Note: the PDK is modified. The flow below ran on ASAP7 with modified .lib files, in which the cells' delays, pin capacitances and power were randomly rescaled. The results are therefore not those of the original ASAP7. The other PDK files (.lef, .gds, wire RC) are unchanged.

===== config.mk =====
export PLATFORM = asap7
export DESIGN_NAME = nbit_seq_div
export DESIGN_NICKNAME = d
export VERILOG_FILES = /design/src/rtl/div_pkg.sv /design/src/rtl/div_step.sv /design/src/rtl/nbit_seq_div.sv
export SDC_FILE = /design/constraint.sdc
export NUM_CORES = 1
export LEC_CHECK = 0
export BUFFER_PORTS_ARGS = -buffer_cell BUFx2_ASAP7_75t_R
export CAP_MARGIN = 0
export CORE_MARGIN = 1
export CORE_UTILIZATION = 58
export CORNER = WC
export CTS_CLUSTER_SIZE = 16
export DETAILED_ROUTE_END_ITERATION = 10
export PLACE_DENSITY_LB_ADDON = 0.2
export SLEW_MARGIN = 20
export SYNTH_ARGS = -nofsm -noshare
export SYNTH_HDL_FRONTEND = slang
export SYNTH_HIERARCHICAL = 1
export SYNTH_MINIMUM_KEEP_SIZE = 0
export SYNTH_SLANG_ARGS = --single-unit
export WC_NLDM_LIB_FILES = /design/modified/asap7sc7p5t_AO_RVT_SS_nldm_211120.lib /design/modified/asap7sc7p5t_INVBUF_RVT_SS_nldm_220122.lib /design/modified/asap7sc7p5t_OA_RVT_SS_nldm_211120.lib /design/modified/asap7sc7p5t_SIMPLE_RVT_SS_nldm_211120.lib /design/modified/asap7sc7p5t_SEQ_RVT_SS_nldm_220123.lib

===== constraint.sdc =====
# times in ps, capacitances in fF
create_clock -name clk -period 1050 [get_ports clk]
set_input_delay 105 -clock clk [delete_from_list [all_inputs] [get_ports clk]]
set_output_delay 105 -clock clk [all_outputs]
set_load 1 [all_outputs]

===== src/rtl/div_pkg.sv =====
// Shared types for the sequential restoring divider.
package div_pkg;

  typedef enum logic [1:0] {
    IDLE,
    CALC,
    DONE
  } div_state_t;

endpackage


===== src/rtl/div_step.sv =====
// One restoring-division step: shift in the next dividend bit, trial-subtract, keep or restore.
module div_step #(
  parameter int N = 8
) (
  input  logic [N-1:0] rem,
  input  logic         dvd_msb,
  input  logic [N-1:0] divisor,
  output logic [N-1:0] next_rem,
  output logic         q_bit
);

  logic [N:0] shifted;
  logic [N:0] trial;

  always_comb begin
    shifted  = {rem, dvd_msb};
    trial    = shifted - {1'b0, divisor};
    // Partial remainder stays below the divisor, so bit N of the trial is a clean borrow.
    q_bit    = ~trial[N];
    next_rem = q_bit ? trial[N-1:0] : shifted[N-1:0];
  end

endmodule


===== src/rtl/nbit_seq_div.sv =====
// Sequential unsigned N-bit restoring divider: one quotient bit per clock, done pulse on completion.
module nbit_seq_div
  import div_pkg::*;
#(
  parameter int N = 8
) (
  input  logic         clk,
  input  logic         rst_n,
  input  logic         start,
  input  logic [N-1:0] dividend,
  input  logic [N-1:0] divisor,
  output logic         busy,
  output logic         done,
  output logic [N-1:0] quotient,
  output logic [N-1:0] remainder,
  output logic         zero_flag,
  output logic         negative_flag,
  output logic         div_by_zero
);

  localparam int CW = $clog2(N) + 1;

  div_state_t    state, state_nx;
  logic [CW-1:0] cnt;
  logic [N-1:0]  rem_r, dvd_r, dsr_r;
  logic [N-1:0]  step_rem;
  logic          step_q;
  logic          accept, last_step;

  div_step #(.N(N)) u_step (
    .rem      (rem_r),
    .dvd_msb  (dvd_r[N-1]),
    .divisor  (dsr_r),
    .next_rem (step_rem),
    .q_bit    (step_q)
  );

  always_ff @(posedge clk or negedge rst_n) begin
    if (!rst_n) state <= IDLE;
    else        state <= state_nx;
  end

  always_comb begin
    state_nx  = state;
    busy      = 1'b0;
    done      = 1'b0;
    accept    = 1'b0;
    last_step = 1'b0;
    unique case (state)
      IDLE: begin
        if (start) begin
          accept   = 1'b1;
          state_nx = (divisor == '0) ? DONE : CALC;
        end
      end
      CALC: begin
        busy = 1'b1;
        if (cnt == CW'(N - 1)) begin
          last_step = 1'b1;
          state_nx  = DONE;
        end
      end
      DONE: begin
        done = 1'b1;
        if (start) begin
          accept   = 1'b1;
          state_nx = (divisor == '0) ? DONE : CALC;
        end else begin
          state_nx = IDLE;
        end
      end
      default: state_nx = IDLE;
    endcase
  end

  // dvd_r doubles as the quotient shift register: dividend bits leave at the top as quotient bits enter below.
  always_ff @(posedge clk or negedge rst_n) begin
    if (!rst_n) begin
      cnt         <= '0;
      rem_r       <= '0;
      dvd_r       <= '0;
      dsr_r       <= '0;
      quotient    <= '0;
      remainder   <= '0;
      div_by_zero <= 1'b0;
    end else if (accept) begin
      cnt   <= '0;
      rem_r <= '0;
      dvd_r <= dividend;
      dsr_r <= divisor;
      if (divisor == '0) begin
        quotient    <= '1;
        remainder   <= dividend;
        div_by_zero <= 1'b1;
      end
    end else if (busy) begin
      cnt   <= cnt + CW'(1);
      rem_r <= step_rem;
      dvd_r <= {dvd_r[N-2:0], step_q};
      if (last_step) begin
        quotient    <= {dvd_r[N-2:0], step_q};
        remainder   <= step_rem;
        div_by_zero <= 1'b0;
      end
    end
  end

  assign zero_flag     = (quotient == '0);
  assign negative_flag = quotient[N-1];

endmodule


===== asap7_excerpts/config.mk =====
# Some lines of asap7/config.mk
# The design's config.mk overrides what is set with ?=.
export DONT_USE_CELLS          = *x1p*_ASAP7* *xp*_ASAP7*
export DONT_USE_CELLS          += SDF* ICG*
export MIN_ROUTING_LAYER       ?= M2
export MIN_CLK_ROUTING_LAYER   ?= M4
export MAX_ROUTING_LAYER       ?= M7

===== asap7_excerpts/tech.lef =====
# Some lines of asap7/lef/asap7_tech_1x_201209.lef
LAYER M1
  TYPE ROUTING ;
  DIRECTION VERTICAL ;
  PITCH 0.036 ;
  WIDTH 0.018 ;
END M1
LAYER M2
  TYPE ROUTING ;
  DIRECTION HORIZONTAL ;
  WIDTH 0.018 ;
  PITCH 0.045 0.036 ;
END M2
LAYER M3
  TYPE ROUTING ;
  DIRECTION VERTICAL ;
  PITCH 0.036 ;
  WIDTH 0.018 ;
END M3
LAYER M4
  TYPE ROUTING ;
  DIRECTION HORIZONTAL ;
  PITCH 0.048 ;
  WIDTH 0.024 ;
END M4
LAYER M5
  TYPE ROUTING ;
  DIRECTION VERTICAL ;
  PITCH 0.048 ;
  WIDTH 0.024 ;
END M5
LAYER M6
  TYPE ROUTING ;
  DIRECTION HORIZONTAL ;
  PITCH 0.064 ;
  WIDTH 0.032 ;
END M6
LAYER M7
  TYPE ROUTING ;
  DIRECTION VERTICAL ;
  PITCH 0.064 ;
  WIDTH 0.032 ;
  TYPE ROUTING ;
  DIRECTION VERTICAL ;
END M7
# Some lines of asap7/lef/asap7sc7p5t_28_R_1x_220121a.lef
SITE asap7sc7p5t
  CLASS CORE ;
  SIZE 0.054 BY 0.270 ;
END asap7sc7p5t

===== asap7_excerpts/setRC.tcl =====
# Some lines of asap7/setRC.tcl
# Resistance in kohm and capacitance in fF, per um of wire. Final timing uses extracted values instead.
set_layer_rc -layer M2 -resistance 4.62311E-02 -capacitance 1.84542E-01
set_layer_rc -layer M3 -resistance 3.63251E-02 -capacitance 1.53955E-01
set_layer_rc -layer M4 -resistance 2.03083E-02 -capacitance 1.89434E-01
set_layer_rc -layer M5 -resistance 1.93005E-02 -capacitance 1.71593E-01
set_layer_rc -layer M6 -resistance 1.18619E-02 -capacitance 1.76146E-01
set_layer_rc -layer M7 -resistance 1.25311E-02 -capacitance 1.47030E-01
set_wire_rc -signal -resistance 3.23151E-02 -capacitance 1.73323E-01
set_wire_rc -clock -resistance 5.13971E-02 -capacitance 1.44549E-01

===== asap7_excerpts/modified/cells.lib =====
/* Modified .lib (not the original ASAP7 values) */
/* An excerpt, not the whole library; the values are the modified ones that the flow read. Cells:
   for some kinds of gate, the type with the most total area after synthesis. It also covers part of
   the worst setup path after layout. Delay tables are given for some arcs of that path, cut to the
   rows and columns near its slews and loads. Where several tables fit an arc's edges, the slowest
   sets its delay; tables that set no delay on this path are left out. The other tables are samples,
   cut to their first index points. All files have the units and conditions of the first. Everything
   else is left out. */
/* /design/modified/asap7sc7p5t_AO_RVT_SS_nldm_211120.lib (modified) */
library (asap7sc7p5t_AO_RVT_SS_nldm_211120) {
  delay_model : table_lookup;
  capacitive_load_unit (1,ff);
  leakage_power_unit : "1pW";
  time_unit : "1ps";
  voltage_unit : "1V";
  nom_voltage : 0.63;
  lu_table_template (delay_template_7x7_x1) {
    variable_1 : input_net_transition;
    variable_2 : total_output_net_capacitance;
  }
  power_lut_template (power_template_7x7_x1) {
    variable_1 : input_transition_time;
    variable_2 : total_output_net_capacitance;
  }
  cell (AO221x1_ASAP7_75t_R) {
    area : 0.1458;
    leakage_power () {
      value : 3213.99;
    }
    pin (Y) {
      direction : output;
      function : "(A1 * A2) + (B1 * B2) + (C)";
      timing () {
        related_pin : "A1";
        timing_sense : positive_unate;
        timing_type : combinational;
        when : "(A2 * !B1 * !B2 * !C)";
        cell_rise (delay_template_7x7_x1) {
          index_1 ("40, 80");
          index_2 ("0.72, 1.44");
          values ( \
            "81.7845, 91.4275", \
            "101.506, 111.38" \
          );
        }
      }
      internal_power () {
        related_pin : "C";
        when : "(!A1 * !A2 * !B1 * !B2)";
        rise_power (power_template_7x7_x1) {
          index_1 ("5, 10");
          index_2 ("0.72, 1.44, 2.88");
          values ( \
            "0.133455, 0.138059, 0.142186", \
            "0.131335, 0.136055, 0.140337" \
          );
        }
      }
    }
    pin (A1) {
      direction : input;
      capacitance : 0.454641;
      rise_capacitance : 0.451692;
      fall_capacitance : 0.454641;
    }
    pin (A2) {
      direction : input;
      capacitance : 0.420855;
      rise_capacitance : 0.419909;
      fall_capacitance : 0.420855;
    }
    pin (B1) {
      direction : input;
      capacitance : 0.503002;
      rise_capacitance : 0.502887;
      fall_capacitance : 0.503002;
    }
    pin (B2) {
      direction : input;
      capacitance : 0.469103;
      rise_capacitance : 0.469103;
      fall_capacitance : 0.464849;
    }
    pin (C) {
      direction : input;
      capacitance : 0.465811;
      rise_capacitance : 0.461453;
      fall_capacitance : 0.465811;
    }
  }
}
/* /design/modified/asap7sc7p5t_INVBUF_RVT_SS_nldm_220122.lib (modified) */
library (asap7sc7p5t_INVBUF_RVT_SS_nldm_211120) {
  lu_table_template (delay_template_7x7_x1) {
    variable_1 : input_net_transition;
    variable_2 : total_output_net_capacitance;
  }
  power_lut_template (power_template_7x7_x1) {
    variable_1 : input_transition_time;
    variable_2 : total_output_net_capacitance;
  }
  cell (BUFx2_ASAP7_75t_R) {
    area : 0.0729;
    leakage_power () {
      value : 2168.78;
    }
    pin (Y) {
      direction : output;
      function : "A";
      timing () {
        related_pin : "A";
        timing_sense : positive_unate;
        timing_type : combinational;
        cell_rise (delay_template_7x7_x1) {
          index_1 ("5, 10, 20");
          index_2 ("1.44, 2.88");
          values ( \
            "28.5563, 34.7546", \
            "30.7759, 37.002", \
            "34.9795, 41.1494" \
          );
        }
      }
    }
    pin (A) {
      direction : input;
      capacitance : 0.52676;
      rise_capacitance : 0.52676;
      fall_capacitance : 0.52663;
    }
  }
  cell (INVx1_ASAP7_75t_R) {
    area : 0.04374;
    leakage_power () {
      value : 820.303;
    }
    pin (Y) {
      direction : output;
      function : "!A";
      timing () {
        related_pin : "A";
        timing_sense : negative_unate;
        timing_type : combinational;
        cell_rise (delay_template_7x7_x1) {
          index_1 ("20, 40, 80, 160");
          index_2 ("0.72, 1.44");
          values ( \
            "22.3587, 29.4423", \
            "29.6465, 39.4345", \
            "39.293, 52.9222", \
            "51.465, 70.3557" \
          );
        }
      }
      internal_power () {
        related_pin : "A";
        rise_power (power_template_7x7_x1) {
          index_1 ("5, 10, 20");
          index_2 ("0.72, 1.44, 2.88");
          values ( \
            "0.115054, 0.11683, 0.118093", \
            "0.111765, 0.114297, 0.115785", \
            "0.107997, 0.109747, 0.111612" \
          );
        }
      }
    }
    pin (A) {
      direction : input;
      capacitance : 0.480376;
      rise_capacitance : 0.480376;
      fall_capacitance : 0.479833;
    }
  }
}
/* /design/modified/asap7sc7p5t_OA_RVT_SS_nldm_211120.lib (modified) */
library (asap7sc7p5t_OA_RVT_SS_nldm_211120) {
  lu_table_template (delay_template_7x7_x1) {
    variable_1 : input_net_transition;
    variable_2 : total_output_net_capacitance;
  }
  cell (OA21x2_ASAP7_75t_R) {
    area : 0.10206;
    leakage_power () {
      value : 4142.83;
    }
    pin (Y) {
      direction : output;
      function : "(A1 * B) + (A2 * B)";
      timing () {
        related_pin : "B";
        timing_sense : positive_unate;
        timing_type : combinational;
        when : "(A1 * !A2)";
        cell_rise (delay_template_7x7_x1) {
          index_1 ("20, 40, 80");
          index_2 ("1.44, 2.88");
          values ( \
            "40.5237, 47.1866", \
            "46.2156, 52.8746", \
            "55.7078, 62.5609" \
          );
        }
      }
    }
    pin (A1) {
      direction : input;
      capacitance : 0.461705;
      rise_capacitance : 0.457498;
      fall_capacitance : 0.461705;
    }
    pin (A2) {
      direction : input;
      capacitance : 0.488632;
      rise_capacitance : 0.488632;
      fall_capacitance : 0.48793;
    }
    pin (B) {
      direction : input;
      capacitance : 0.478447;
      rise_capacitance : 0.478447;
      fall_capacitance : 0.472992;
    }
  }
}
/* /design/modified/asap7sc7p5t_SIMPLE_RVT_SS_nldm_211120.lib (modified) */
library (asap7sc7p5t_SIMPLE_RVT_SS_nldm_211120) {
  lu_table_template (delay_template_7x7_x1) {
    variable_1 : input_net_transition;
    variable_2 : total_output_net_capacitance;
  }
  cell (AND2x2_ASAP7_75t_R) {
    area : 0.08748;
    pin (Y) {
      direction : output;
      function : "(A * B)";
      timing () {
        related_pin : "A";
        timing_sense : positive_unate;
        timing_type : combinational;
        cell_fall (delay_template_7x7_x1) {
          index_1 ("20, 40, 80");
          index_2 ("1.44, 2.88, 5.76");
          values ( \
            "45.3746, 51.5516, 61.9763", \
            "55.0048, 61.1588, 71.6244", \
            "70.7723, 77.2314, 87.9177" \
          );
        }
      }
    }
    pin (A) {
      direction : input;
      capacitance : 0.469871;
      rise_capacitance : 0.469871;
      fall_capacitance : 0.459012;
    }
    pin (B) {
      direction : input;
      capacitance : 0.514907;
      rise_capacitance : 0.514382;
      fall_capacitance : 0.514907;
    }
  }
  cell (AND3x1_ASAP7_75t_R) {
    area : 0.08748;
    leakage_power () {
      value : 2201.39;
    }
    pin (Y) {
      direction : output;
      function : "(A * B * C)";
    }
    pin (A) {
      direction : input;
      capacitance : 0.576101;
      rise_capacitance : 0.574398;
      fall_capacitance : 0.576101;
    }
    pin (B) {
      direction : input;
      capacitance : 0.53669;
      rise_capacitance : 0.53669;
      fall_capacitance : 0.527083;
    }
    pin (C) {
      direction : input;
      capacitance : 0.53586;
      rise_capacitance : 0.53586;
      fall_capacitance : 0.524397;
    }
  }
  cell (FAx1_ASAP7_75t_R) {
    area : 0.20412;
    leakage_power () {
      value : 3535.11;
    }
    pin (CON) {
      direction : output;
      function : "(!A * !B) + (!A * !CI) + (!B * !CI)";
      timing () {
        related_pin : "CI";
        timing_sense : negative_unate;
        timing_type : combinational;
        when : "(!A * B)";
        cell_rise (delay_template_7x7_x1) {
          index_1 ("20, 40, 80");
          index_2 ("0.72, 1.44, 2.88, 5.76");
          values ( \
            "42.5772, 55.2437, 80.0564, 129.139", \
            "50.7515, 63.2289, 88.2936, 137.195", \
            "65.1688, 79.9893, 104.787, 154.154" \
          );
        }
      }
    }
    pin (SN) {
      direction : output;
      function : "(A * B * !CI) + (A * !B * CI) + (!A * B * CI) + (!A * !B * !CI)";
    }
    pin (A) {
      direction : input;
      capacitance : 1.51328;
      rise_capacitance : 1.51328;
      fall_capacitance : 1.51031;
    }
    pin (B) {
      direction : input;
      capacitance : 1.65579;
      rise_capacitance : 1.65488;
      fall_capacitance : 1.65579;
    }
    pin (CI) {
      direction : input;
      capacitance : 1.25649;
      rise_capacitance : 1.25235;
      fall_capacitance : 1.25649;
    }
  }
  cell (NAND2x1_ASAP7_75t_R) {
    area : 0.08748;
    leakage_power () {
      value : 1193.28;
    }
    pin (Y) {
      direction : output;
      function : "(!A) + (!B)";
      timing () {
        related_pin : "A";
        timing_sense : negative_unate;
        timing_type : combinational;
        cell_rise (delay_template_7x7_x1) {
          index_1 ("5, 10, 20");
          index_2 ("0.72, 1.44");
          values ( \
            "16.1529, 21.2748", \
            "17.9272, 23.0931", \
            "21.7448, 26.8793" \
          );
        }
      }
    }
    pin (A) {
      direction : input;
      capacitance : 0.952646;
      rise_capacitance : 0.952646;
      fall_capacitance : 0.919193;
    }
    pin (B) {
      direction : input;
      capacitance : 0.952177;
      rise_capacitance : 0.952083;
      fall_capacitance : 0.952177;
    }
  }
  cell (NOR3x1_ASAP7_75t_R) {
    area : 0.16038;
    leakage_power () {
      value : 2822.19;
    }
    pin (Y) {
      direction : output;
      function : "(!A * !B * !C)";
      timing () {
        related_pin : "A";
        timing_sense : negative_unate;
        timing_type : combinational;
        cell_rise (delay_template_7x7_x1) {
          index_1 ("5, 10, 20");
          index_2 ("0.72, 1.44, 2.88");
          values ( \
            "18.76, 25.2607, 37.9014", \
            "20.1987, 26.7698, 39.479", \
            "23.7095, 30.0984, 42.9484" \
          );
        }
      }
    }
    pin (A) {
      direction : input;
      capacitance : 1.32322;
      rise_capacitance : 1.32322;
      fall_capacitance : 1.31819;
    }
    pin (B) {
      direction : input;
      capacitance : 1.28266;
      rise_capacitance : 1.24421;
      fall_capacitance : 1.28266;
    }
    pin (C) {
      direction : input;
      capacitance : 1.23438;
      rise_capacitance : 1.1884;
      fall_capacitance : 1.23438;
    }
  }
  cell (OR2x2_ASAP7_75t_R) {
    area : 0.08748;
    leakage_power () {
      value : 2531.06;
    }
    pin (Y) {
      direction : output;
      function : "(A) + (B)";
      timing () {
        related_pin : "A";
        timing_sense : positive_unate;
        timing_type : combinational;
        cell_rise (delay_template_7x7_x1) {
          index_1 ("5, 10, 20");
          index_2 ("1.44, 2.88");
          values ( \
            "24.3843, 29.3443", \
            "26.1446, 31.0999", \
            "29.4798, 34.4224" \
          );
        }
      }
    }
    pin (A) {
      direction : input;
      capacitance : 0.430461;
      rise_capacitance : 0.422825;
      fall_capacitance : 0.430461;
    }
    pin (B) {
      direction : input;
      capacitance : 0.443007;
      rise_capacitance : 0.443007;
      fall_capacitance : 0.442092;
    }
  }
  cell (TIEHIx1_ASAP7_75t_R) {
    area : 0.04374;
    leakage_power () {
      value : 1.38808;
    }
    pin (H) {
      direction : output;
      function : "1";
    }
  }
  cell (XNOR2x1_ASAP7_75t_R) {
    area : 0.17496;
    pin (Y) {
      direction : output;
      function : "(A * B) + (!A * !B)";
      timing () {
        related_pin : "B";
        timing_sense : positive_unate;
        timing_type : combinational;
        when : "A";
        cell_rise (delay_template_7x7_x1) {
          index_1 ("20, 40");
          index_2 ("0.72, 1.44, 2.88");
          values ( \
            "33.2865, 36.6929, 42.5603", \
            "38.3419, 41.7112, 47.6088" \
          );
        }
      }
    }
    pin (A) {
      direction : input;
      capacitance : 1.23986;
      rise_capacitance : 1.22922;
      fall_capacitance : 1.23986;
    }
    pin (B) {
      direction : input;
      capacitance : 1.24771;
      rise_capacitance : 1.24258;
      fall_capacitance : 1.24771;
    }
  }
  cell (XNOR2x2_ASAP7_75t_R) {
    area : 0.16038;
    leakage_power () {
      value : 5313.54;
    }
    pin (Y) {
      direction : output;
      function : "(A * B) + (!A * !B)";
    }
    pin (A) {
      direction : input;
      capacitance : 0.80295;
      rise_capacitance : 0.802226;
      fall_capacitance : 0.80295;
    }
    pin (B) {
      direction : input;
      capacitance : 0.764324;
      rise_capacitance : 0.764324;
      fall_capacitance : 0.688547;
    }
  }
}
/* /design/modified/asap7sc7p5t_SEQ_RVT_SS_nldm_220123.lib (modified) */
library (asap7sc7p5t_SEQ_RVT_SS_nldm_220123) {
  lu_table_template (delay_template_7x7) {
    variable_1 : input_net_transition;
    variable_2 : total_output_net_capacitance;
  }
  power_lut_template (passive_power_template_7x1) {
    variable_1 : input_transition_time;
  }
  cell (DFFASRHQNx1_ASAP7_75t_R) {
    area : 0.37908;
    leakage_power () {
      value : 7207.9;
    }
    pin (QN) {
      direction : output;
      function : "IQN";
      timing () {
        related_pin : "CLK";
        timing_sense : non_unate;
        timing_type : rising_edge;
        cell_fall (delay_template_7x7) {
          index_1 ("80, 160, 320");
          index_2 ("0.72, 1.44");
          values ( \
            "156.738, 170.911", \
            "180.415, 194.565", \
            "214.062, 228.086" \
          );
        }
      }
    }
    pin (CLK) {
      direction : input;
      capacitance : 0.48606;
      rise_capacitance : 0.48606;
      fall_capacitance : 0.485404;
      internal_power () {
        when : "(!D * !RESETN * !SETN * !QN)";
        rise_power (passive_power_template_7x1) {
          index_1 ("5, 10");
          values ( \
            "0.256844, 0.254942" \
          );
        }
      }
    }
    pin (D) {
      direction : input;
      capacitance : 0.591148;
      rise_capacitance : 0.591148;
      fall_capacitance : 0.584296;
    }
    pin (RESETN) {
      direction : input;
      capacitance : 0.788508;
      rise_capacitance : 0.788508;
      fall_capacitance : 0.785194;
    }
    pin (SETN) {
      direction : input;
      capacitance : 1.14958;
      rise_capacitance : 1.14958;
      fall_capacitance : 1.14901;
    }
    ff (IQN,IQNN) {
      clear : "!SETN";
      clocked_on : "CLK";
      next_state : "!D";
      preset : "!RESETN";
    }
  }
}

# results with the modified .lib
Yosys cells after proc, flatten, opt, wreduce, memory -nomap -nowiden
Index checks and enable logic that the tools add are counted.
{"block": "op_classes", "n_addsub": 2, "eq_ne": 6, "mux": 30, "bitwise_logic": 1, "reduce_logical": 8}
{"cell": "8-bit 2-to-1 mux", "n": 13}
{"cell": "8-bit zero test", "n": 2}
{"cell": "1-bit 2-to-1 mux", "n": 10}
{"cell": "9-bit by 8-bit subtractor with 9-bit output", "n": 1}
{"cell": "2-bit 2-to-1 mux", "n": 4}
{"cell": "4-bit 2-to-1 mux", "n": 2}
{"cell": "2-bit one-hot mux with 3 select lines", "n": 1}
{"cell": "4-bit by 1-bit adder with 4-bit output, second input constant", "n": 1}
{"cell": "4-bit by 3-bit == test with 1-bit output, second input constant", "n": 1}
{"cell": "2-bit != test, second input constant", "n": 2}
{"cell": "2-bit nonzero test", "n": 2}
{"cell": "3-bit AND reduction", "n": 1}
{"cell": "2-bit by 1-bit == test with 1-bit output, second input constant", "n": 1}
{"cell": "2-bit == test, second input constant", "n": 1}
{"cell": "2-bit zero test", "n": 1}
{"cell": "2-bit by 1-bit != test with 1-bit output, second input constant", "n": 1}
{"cell": "2-bit AND reduction", "n": 1}
{"cell": "2-bit OR reduction", "n": 1}
{"cell": "1-bit NOT", "n": 1}
{"block": "totals", "register_bits": 47, "input_bits": 19, "out_inout_bits": 21, "elab_cells": 55}

Logic depth before layout (Yosys ltp)
{"block": "depth", "depth_word": 6, "ltp_mapped": 13, "ltp_nobuf": 13}

Modules after synthesis
Netlist, hierarchy kept.
{"mod": "nbit_seq_div", "n_inst": 1, "cells_each": 210, "area_each_um2": 32.207, "seq_area_each_um2": 17.817}
{"mod": "div_step", "n_inst": 1, "cells_each": 72, "area_each_um2": 7.975, "seq_area_each_um2": 0.000}

Worst setup path before layout
OpenSTA, ideal clock, no wires.
{"block": "synth_timing", "path_type": "flip-flop to flip-flop", "from": "reg dvd_r[7]", "to": "reg remainder[7]", "setup_ps": 52.8, "arrival_ps": 803.9, "required_time_ps": 997.2, "setup_slack_ps": 193.3, "stages_incl_launch_ff": 14, "path_buffers": 0, "period_less_slack_ps": 856.7, "path_cell_list": "DFFASRHQNx1 INVx1 INVx1 AND2x2 FAx1 INVx1 FAx1 AO21x1 AO221x1 AND3x1 OA211x2 XNOR2x1 AO221x1 OA21x2"}
{"block": "synth_between", "elab_chain_len": 5}
{"element": "from (decl)", "line_no": "nbit_seq_div.sv:25", "source": "logic [N-1:0] rem_r, dvd_r, dsr_r;"}
{"element": "from (signal assigned)", "line_no": "nbit_seq_div.sv:89", "source": "dvd_r <= dividend;"}
{"element": "from (signal assigned)", "line_no": "nbit_seq_div.sv:99", "source": "dvd_r <= {dvd_r[N-2:0], step_q};"}
{"element": "9-bit by 8-bit subtractor with 9-bit output", "line_no": "div_step.sv:17", "source": "trial = shifted - {1'b0, divisor};"}
{"element": "8-bit 2-to-1 mux", "line_no": "div_step.sv:20", "source": "next_rem = q_bit ? trial[N-1:0] : shifted[N-1:0];"}
{"element": "net step_rem[7]", "line_no": "nbit_seq_div.sv:26", "source": "logic [N-1:0] step_rem;"}
{"element": "8-bit 2-to-1 mux", "line_no": "nbit_seq_div.sv:100", "source": "if (last_step) begin"}
{"element": "8-bit 2-to-1 mux", "line_no": "nbit_seq_div.sv:96", "source": "end else if (busy) begin"}
{"element": "8-bit 2-to-1 mux", "line_no": "nbit_seq_div.sv:86", "source": "end else if (accept) begin"}
{"element": "to (signal assigned)", "line_no": "nbit_seq_div.sv:93", "source": "remainder <= dividend;"}
{"element": "to (signal assigned)", "line_no": "nbit_seq_div.sv:102", "source": "remainder <= step_rem;"}
{"element": "to (decl)", "line_no": "nbit_seq_div.sv:15", "source": "output logic [N-1:0] remainder,"}
The timed path passes the listed nets, and every way through them passes these cells. The select of a mux whose other input is x is not followed.
A chain may end at the register's enable or synchronous reset.

Worst setup path after layout
Same ends and word-level chain as after synthesis.

Cells and area after synthesis, for the excerpt's cell types
{"cell_type": "DFFASRHQNx1", "n": 47, "total_area_um2": 17.817}
{"cell_type": "AO221x1", "n": 18, "total_area_um2": 2.624}
{"cell_type": "INVx1", "n": 59, "total_area_um2": 2.581}
{"cell_type": "AND3x1", "n": 28, "total_area_um2": 2.449}
{"cell_type": "XNOR2x2", "n": 9, "total_area_um2": 1.443}
{"cell_type": "OA21x2", "n": 13, "total_area_um2": 1.327}
{"cell_type": "BUFx2", "n": 15, "total_area_um2": 1.094}
{"cell_type": "AND2x2", "n": 7, "total_area_um2": 0.612}
{"cell_type": "XNOR2x1", "n": 3, "total_area_um2": 0.525}
{"cell_type": "FAx1", "n": 2, "total_area_um2": 0.408}
{"cell_type": "NAND2x1", "n": 4, "total_area_um2": 0.350}
{"cell_type": "OR2x2", "n": 4, "total_area_um2": 0.350}
{"cell_type": "NOR3x1", "n": 1, "total_area_um2": 0.160}
{"cell_type": "TIEHIx1", "n": 1, "total_area_um2": 0.044}
{"cell_type": "types not in the excerpt (25)", "n": 71, "total_area_um2": 8.398}
{"cell_type": "total", "n": 282, "total_area_um2": 40.182}

Cell delays on the worst setup path of the routed design
Extracted parasitics: loads include the wires, and delays are computed at the effective capacitance, not at the whole load.
{"block": "layout_path_start", "path_type": "flip-flop to flip-flop", "launch_clk_at_ps": 103.6}
{"cell_type": "DFFASRHQNx1", "pins": "CLK -> QN", "edges": "rise -> fall", "wire_delay_in_ps": 0.0, "input_slew_ps": 85.1, "output_load_fF": 0.56, "cell_delay_ps": 155.0, "out_arrival_ps": 258.6}
{"cell_type": "INVx1", "pins": "A -> Y", "edges": "fall -> rise", "wire_delay_in_ps": 0.0, "input_slew_ps": 48.6, "output_load_fF": 1.11, "cell_delay_ps": 37.4, "out_arrival_ps": 296.0}
{"cell_type": "INVx1", "pins": "A -> Y", "edges": "rise -> fall", "wire_delay_in_ps": 0.1, "input_slew_ps": 43.5, "output_load_fF": 1.44, "cell_delay_ps": 35.7, "out_arrival_ps": 331.8}
{"cell_type": "AND2x2", "pins": "A -> Y", "edges": "fall -> fall", "wire_delay_in_ps": 0.1, "input_slew_ps": 37.0, "output_load_fF": 1.41, "cell_delay_ps": 53.4, "out_arrival_ps": 385.3}
{"cell_type": "FAx1", "pins": "CI -> CON", "edges": "fall -> rise", "wire_delay_in_ps": 0.1, "input_slew_ps": 20.5, "output_load_fF": 1.17, "cell_delay_ps": 50.7, "out_arrival_ps": 436.1}
{"cell_type": "INVx1", "pins": "A -> Y", "edges": "rise -> fall", "wire_delay_in_ps": 0.1, "input_slew_ps": 90.8, "output_load_fF": 1.30, "cell_delay_ps": 47.3, "out_arrival_ps": 483.5}
{"cell_type": "FAx1", "pins": "CI -> CON", "edges": "fall -> rise", "wire_delay_in_ps": 0.1, "input_slew_ps": 50.5, "output_load_fF": 1.61, "cell_delay_ps": 70.6, "out_arrival_ps": 554.1}
{"cell_type": "AO21x1", "pins": "B -> Y", "edges": "rise -> rise", "wire_delay_in_ps": 0.1, "input_slew_ps": 107.1, "output_load_fF": 1.26, "cell_delay_ps": 76.6, "out_arrival_ps": 630.8}
{"cell_type": "AO221x1", "pins": "B1 -> Y", "edges": "rise -> rise", "wire_delay_in_ps": 0.1, "input_slew_ps": 43.1, "output_load_fF": 1.79, "cell_delay_ps": 89.3, "out_arrival_ps": 720.2}
{"cell_type": "AND3x1", "pins": "B -> Y", "edges": "rise -> rise", "wire_delay_in_ps": 0.1, "input_slew_ps": 62.1, "output_load_fF": 0.51, "cell_delay_ps": 57.9, "out_arrival_ps": 778.2}
{"cell_type": "OA211x2", "pins": "A1 -> Y", "edges": "rise -> rise", "wire_delay_in_ps": 0.0, "input_slew_ps": 26.7, "output_load_fF": 1.27, "cell_delay_ps": 50.1, "out_arrival_ps": 828.3}
{"cell_type": "XNOR2x1", "pins": "B -> Y", "edges": "rise -> rise", "wire_delay_in_ps": 0.1, "input_slew_ps": 29.6, "output_load_fF": 1.22, "cell_delay_ps": 38.0, "out_arrival_ps": 866.4}
{"cell_type": "AO221x1", "pins": "A1 -> Y", "edges": "rise -> rise", "wire_delay_in_ps": 0.1, "input_slew_ps": 44.2, "output_load_fF": 0.59, "cell_delay_ps": 82.2, "out_arrival_ps": 948.6}
{"cell_type": "OA21x2", "pins": "B -> Y", "edges": "rise -> rise", "wire_delay_in_ps": 0.0, "input_slew_ps": 35.8, "output_load_fF": 0.65, "cell_delay_ps": 41.4, "out_arrival_ps": 990.0}
{"block": "layout_capture", "arrival_ps": 990.1, "required_time_ps": 1124.1, "setup_slack_ps": 134.1}

# results with the modified .lib
==> results.sh <==
export IMPL_tightest_slew_ps=225
export IMPL_finalNonFillerCells=420
export IMPL_crit_required_ps=1124
export IMPL_nets=380
export IMPL_rr_endpoint="remainder[7]"
export IMPL_yosysTopAreaCell="DFFASRHQNx1"
export IMPL_stdcell_area_um2=46.3
export IMPL_port_buffers=39
export IMPL_setup_tns_ps=0
export IMPL_synthArstFlopShare=1.00
export IMPL_antennaDiodeCount=0
export IMPL_rsz0062_at_grt="no"
export IMPL_synth_area_per_cell_um2=0.142
export IMPL_clk_path_buf_depth=2
export IMPL_dpl_instance_area_um2=45.3
export IMPL_slowest_stage="DFFASRHQNx1"
export IMPL_yosys_warnings=33
export IMPL_clk_pin_slew_ps=87
export IMPL_synthCells=282
export IMPL_htree_levels=2
export IMPL_cts_buffers=5
export IMPL_die_area_um2=107
export IMPL_hold_viol=0
export IMPL_period_share=0.872
export IMPL_area_growth_pct=15.3
export IMPL_synth_cell_area_um2=40.2
export IMPL_fill_cells=366
export IMPL_regToRegSetupSlack_ps=134
export IMPL_finalCriticalPeriod_ps=916
export IMPL_grt_pass1_wl_um=1250
export IMPL_grt_pass1_vias=2651
export IMPL_cts_tree="built"
export IMPL_cap_violations=0
export IMPL_grt_max_degree=27
export IMPL_crit_path_max_incr_delay_ps=155
export IMPL_utilization=0.692
export IMPL_ys_flop_type="DFFASRHQNx1"
export IMPL_fin_skew_ps=12.7
export IMPL_clock_sinks=47
export IMPL_start_kind="register"
export IMPL_cp_end_kind="register"
export IMPL_overflow=0
export IMPL_vdd_drop_max_mv=1.64
export IMPL_antenna_left=0
export IMPL_cts_resized=0
export IMPL_critPathMaxFanout=2
export IMPL_status="finished clean"
export IMPL_r2r_start="dvd_r[7]"
export IMPL_fmax_ghz=1.09
export IMPL_dr_total_vias=2887
export IMPL_first_pass_iters=5
export IMPL_grt_usage=0.0883
export IMPL_cp_cell_sequence="INVx1, INVx1, AND2x2, FAx1, INVx1, FAx1, AO21x1, AO221x1, AND3x1, OA211x2, XNOR2x1, AO221x1, OA21x2"
export IMPL_worstSetupEndpoint="remainder[7]"
export IMPL_hold_slack_ps=37.2
export IMPL_dpl_hpwl_um=591
export IMPL_die_x_um=10.3
export IMPL_io_pins=40
export IMPL_cts_root_buf="BUFx2"
export IMPL_yosysSeqAreaShare=0.443
export IMPL_cpMostUsedCell="INVx1"
export IMPL_synth_distinct_cells=39
export IMPL_hold_path_class="in -> async"
export IMPL_drt_first_iter_violations=88
export IMPL_place_congestion=0.555
export IMPL_coreArea_um2=66.9
export IMPL_wl_um=759
export IMPL_via_per_inst=6.87
export IMPL_worstSetupPathType="reg -> reg"
export IMPL_worst_r2r_cell_count=13
export IMPL_synth_top_area_frac=0.443
export IMPL_placed_cells=410
export IMPL_powerDensity_nw_per_um2=6900
export IMPL_drive_above_1_share=0.289
export IMPL_rows=30
export IMPL_synthTopCellsByArea="DFFASRHQNx1 (44%), AO221x1 (6.5%), INVx1 (6.4%), AND3x1 (6.1%), XNOR2x2 (3.6%)"
export IMPL_post_cts_setup_buffer_count=0
export IMPL_worstPathArrival_ps=990
export IMPL_clkLatencyLatePin_ps=107
export IMPL_routedWlPerCell_um=1.81
export IMPL_synth_seq_cells=47
export IMPL_report_final_slew_viol_count=0
export IMPL_critPathLaunch="dvd_r[7]"
export IMPL_drc=0
export IMPL_setup_violations_final=0
export IMPL_p_leak_nw=632
export IMPL_start_util=0.600
export IMPL_fp_dieH_um=10.3
export IMPL_slew_headroom=0.298
registers in the layout (all words and copies together) (netlist names):
name,cells
cnt,4
div_by_zero,1
dsr_r,8
dvd_r,8
quotient,8
rem_r,8
remainder,8
state,2
layer usage:
metal / routed length [µm] / track usage / part of all wire
M2: 262 / 0.206 / 0.35
M3: 381 / 0.182 / 0.50
M4: 99 / 0.0228 / 0.13
M5: 15 / 0.0187 / 0.020
M6: 0 / 0 / 0
M7: 0 / 0 / 0
worst min path at each step:
| stage | slack (ps) | depth (start not counted) | start | endpoint |
|---|---|---|---|---|
| after floorplan | 62 | 0 | rst_n | cnt[0] |
| after global placement | 113 | 1 | rst_n | rem_r[7] |
| after detailed placement | 113 | 1 | rst_n | rem_r[5] |
| after CTS | 42 | 3 | rst_n | rem_r[5] |
| after global routing | 39 | 3 | divisor[0] | dsr_r[0] |
| final | 37 | 3 | rst_n | rem_r[7] |
kinds of logic after synthesis:
family,count (synthesis),share of synthesized area
buf+inv,83,0.118
compound gates,75,0.227
simple gates,58,0.137
flops,47,0.443
xor+xnor,13,0.0530
fa+ha+maj,5,0.0200
other cells,1,0.00109
cells in the mapped netlist (2+ instances only):
cell type    instances
INVx1               59
DFFASRHQNx1         47
AND3x1              28
AO221x1             18
BUFx2               15
AO21x1              13
OA21x2              13
AO32x1               9
XNOR2x2              9
AOI22x1              8
AND2x2               7
BUFx6f               4
NAND2x1              4
OA211x2              4
OR2x2                4
AOI21x1              3
MAJx2                3
OR3x1                3
OR4x1                3
XNOR2x1              3
AND2x4               2
AND4x1               2
AO21x2               2
AO22x1               2
BUFx3                2
FAx1                 2
placed cells by master (no fill, tap or decap), types with 4 or more instances in the layout:
| master | count |
|---|---|
| INVx1 | 59 |
| BUFx2 | 47 |
| DFFASRHQNx1 | 47 |
| TIEHIx1 | 47 |
| AND3x1 | 28 |
| AO221x1 | 18 |
| OA21x2 | 13 |
| AO21x1 | 13 |
| AO32x1 | 9 |
| XNOR2x2 | 9 |
| AOI22x1 | 8 |
| AND2x2 | 7 |
| OR2x2 | 4 |
| NAND2x1 | 4 |
| OA211x2 | 4 |
what timing repair did:
| action | in CTS | in global routing |
|---|---|---|
| endpoints found under the hold margin | 21 | 0 |
| endpoints found under the setup margin | 0 | 0 |
| hold buffers | 2 | 0 |
per-stage QoR:
step,power (mW),worst slack (ps)
2_1_floorplan,0.285,193
3_3_place_gp,0.295,172
3_5_place_dp,0.298,158
4_1_cts,0.319,132
5_1_grt,0.330,97.0
6_report,0.320,134
area by class of cell:
cell class / count / area [µm²] / area share
sequential: 47 / 17.8 / 0.385
tap: 60 / 1.75 / 0.0378
clock inverter: 2 / 0.437 / 0.00944
clock buffer: 6 / 0.481 / 0.0104
tie: 47 / 2.06 / 0.0444
timing repair buffer: 45 / 3.32 / 0.0717
multi-input combinational: 151 / 17.6 / 0.379
inverter: 62 / 2.90 / 0.0626
report_power, final:
group / internal, mW / switching [mW] / leakage, nW / total (mW)
registers: 0.0872 / 0.0104 / 206 / 0.0978
logic: 0.119 / 0.0807 / 414 / 0.200
clock network: 0.00648 / 0.0152 / 12.0 / 0.0217
critical path, delay by kind of cell, from the launching register on:
family                     cells  cell delay (ps)
xor gates and xnor gates       1               38
AOI/OAI and AO/OA              5              340
buffers and inverters          3              120
adders and majority gates      2              121
DFF                            1              155
and+or+nand+nor                2              111
(Power assumes the default switching activity.)
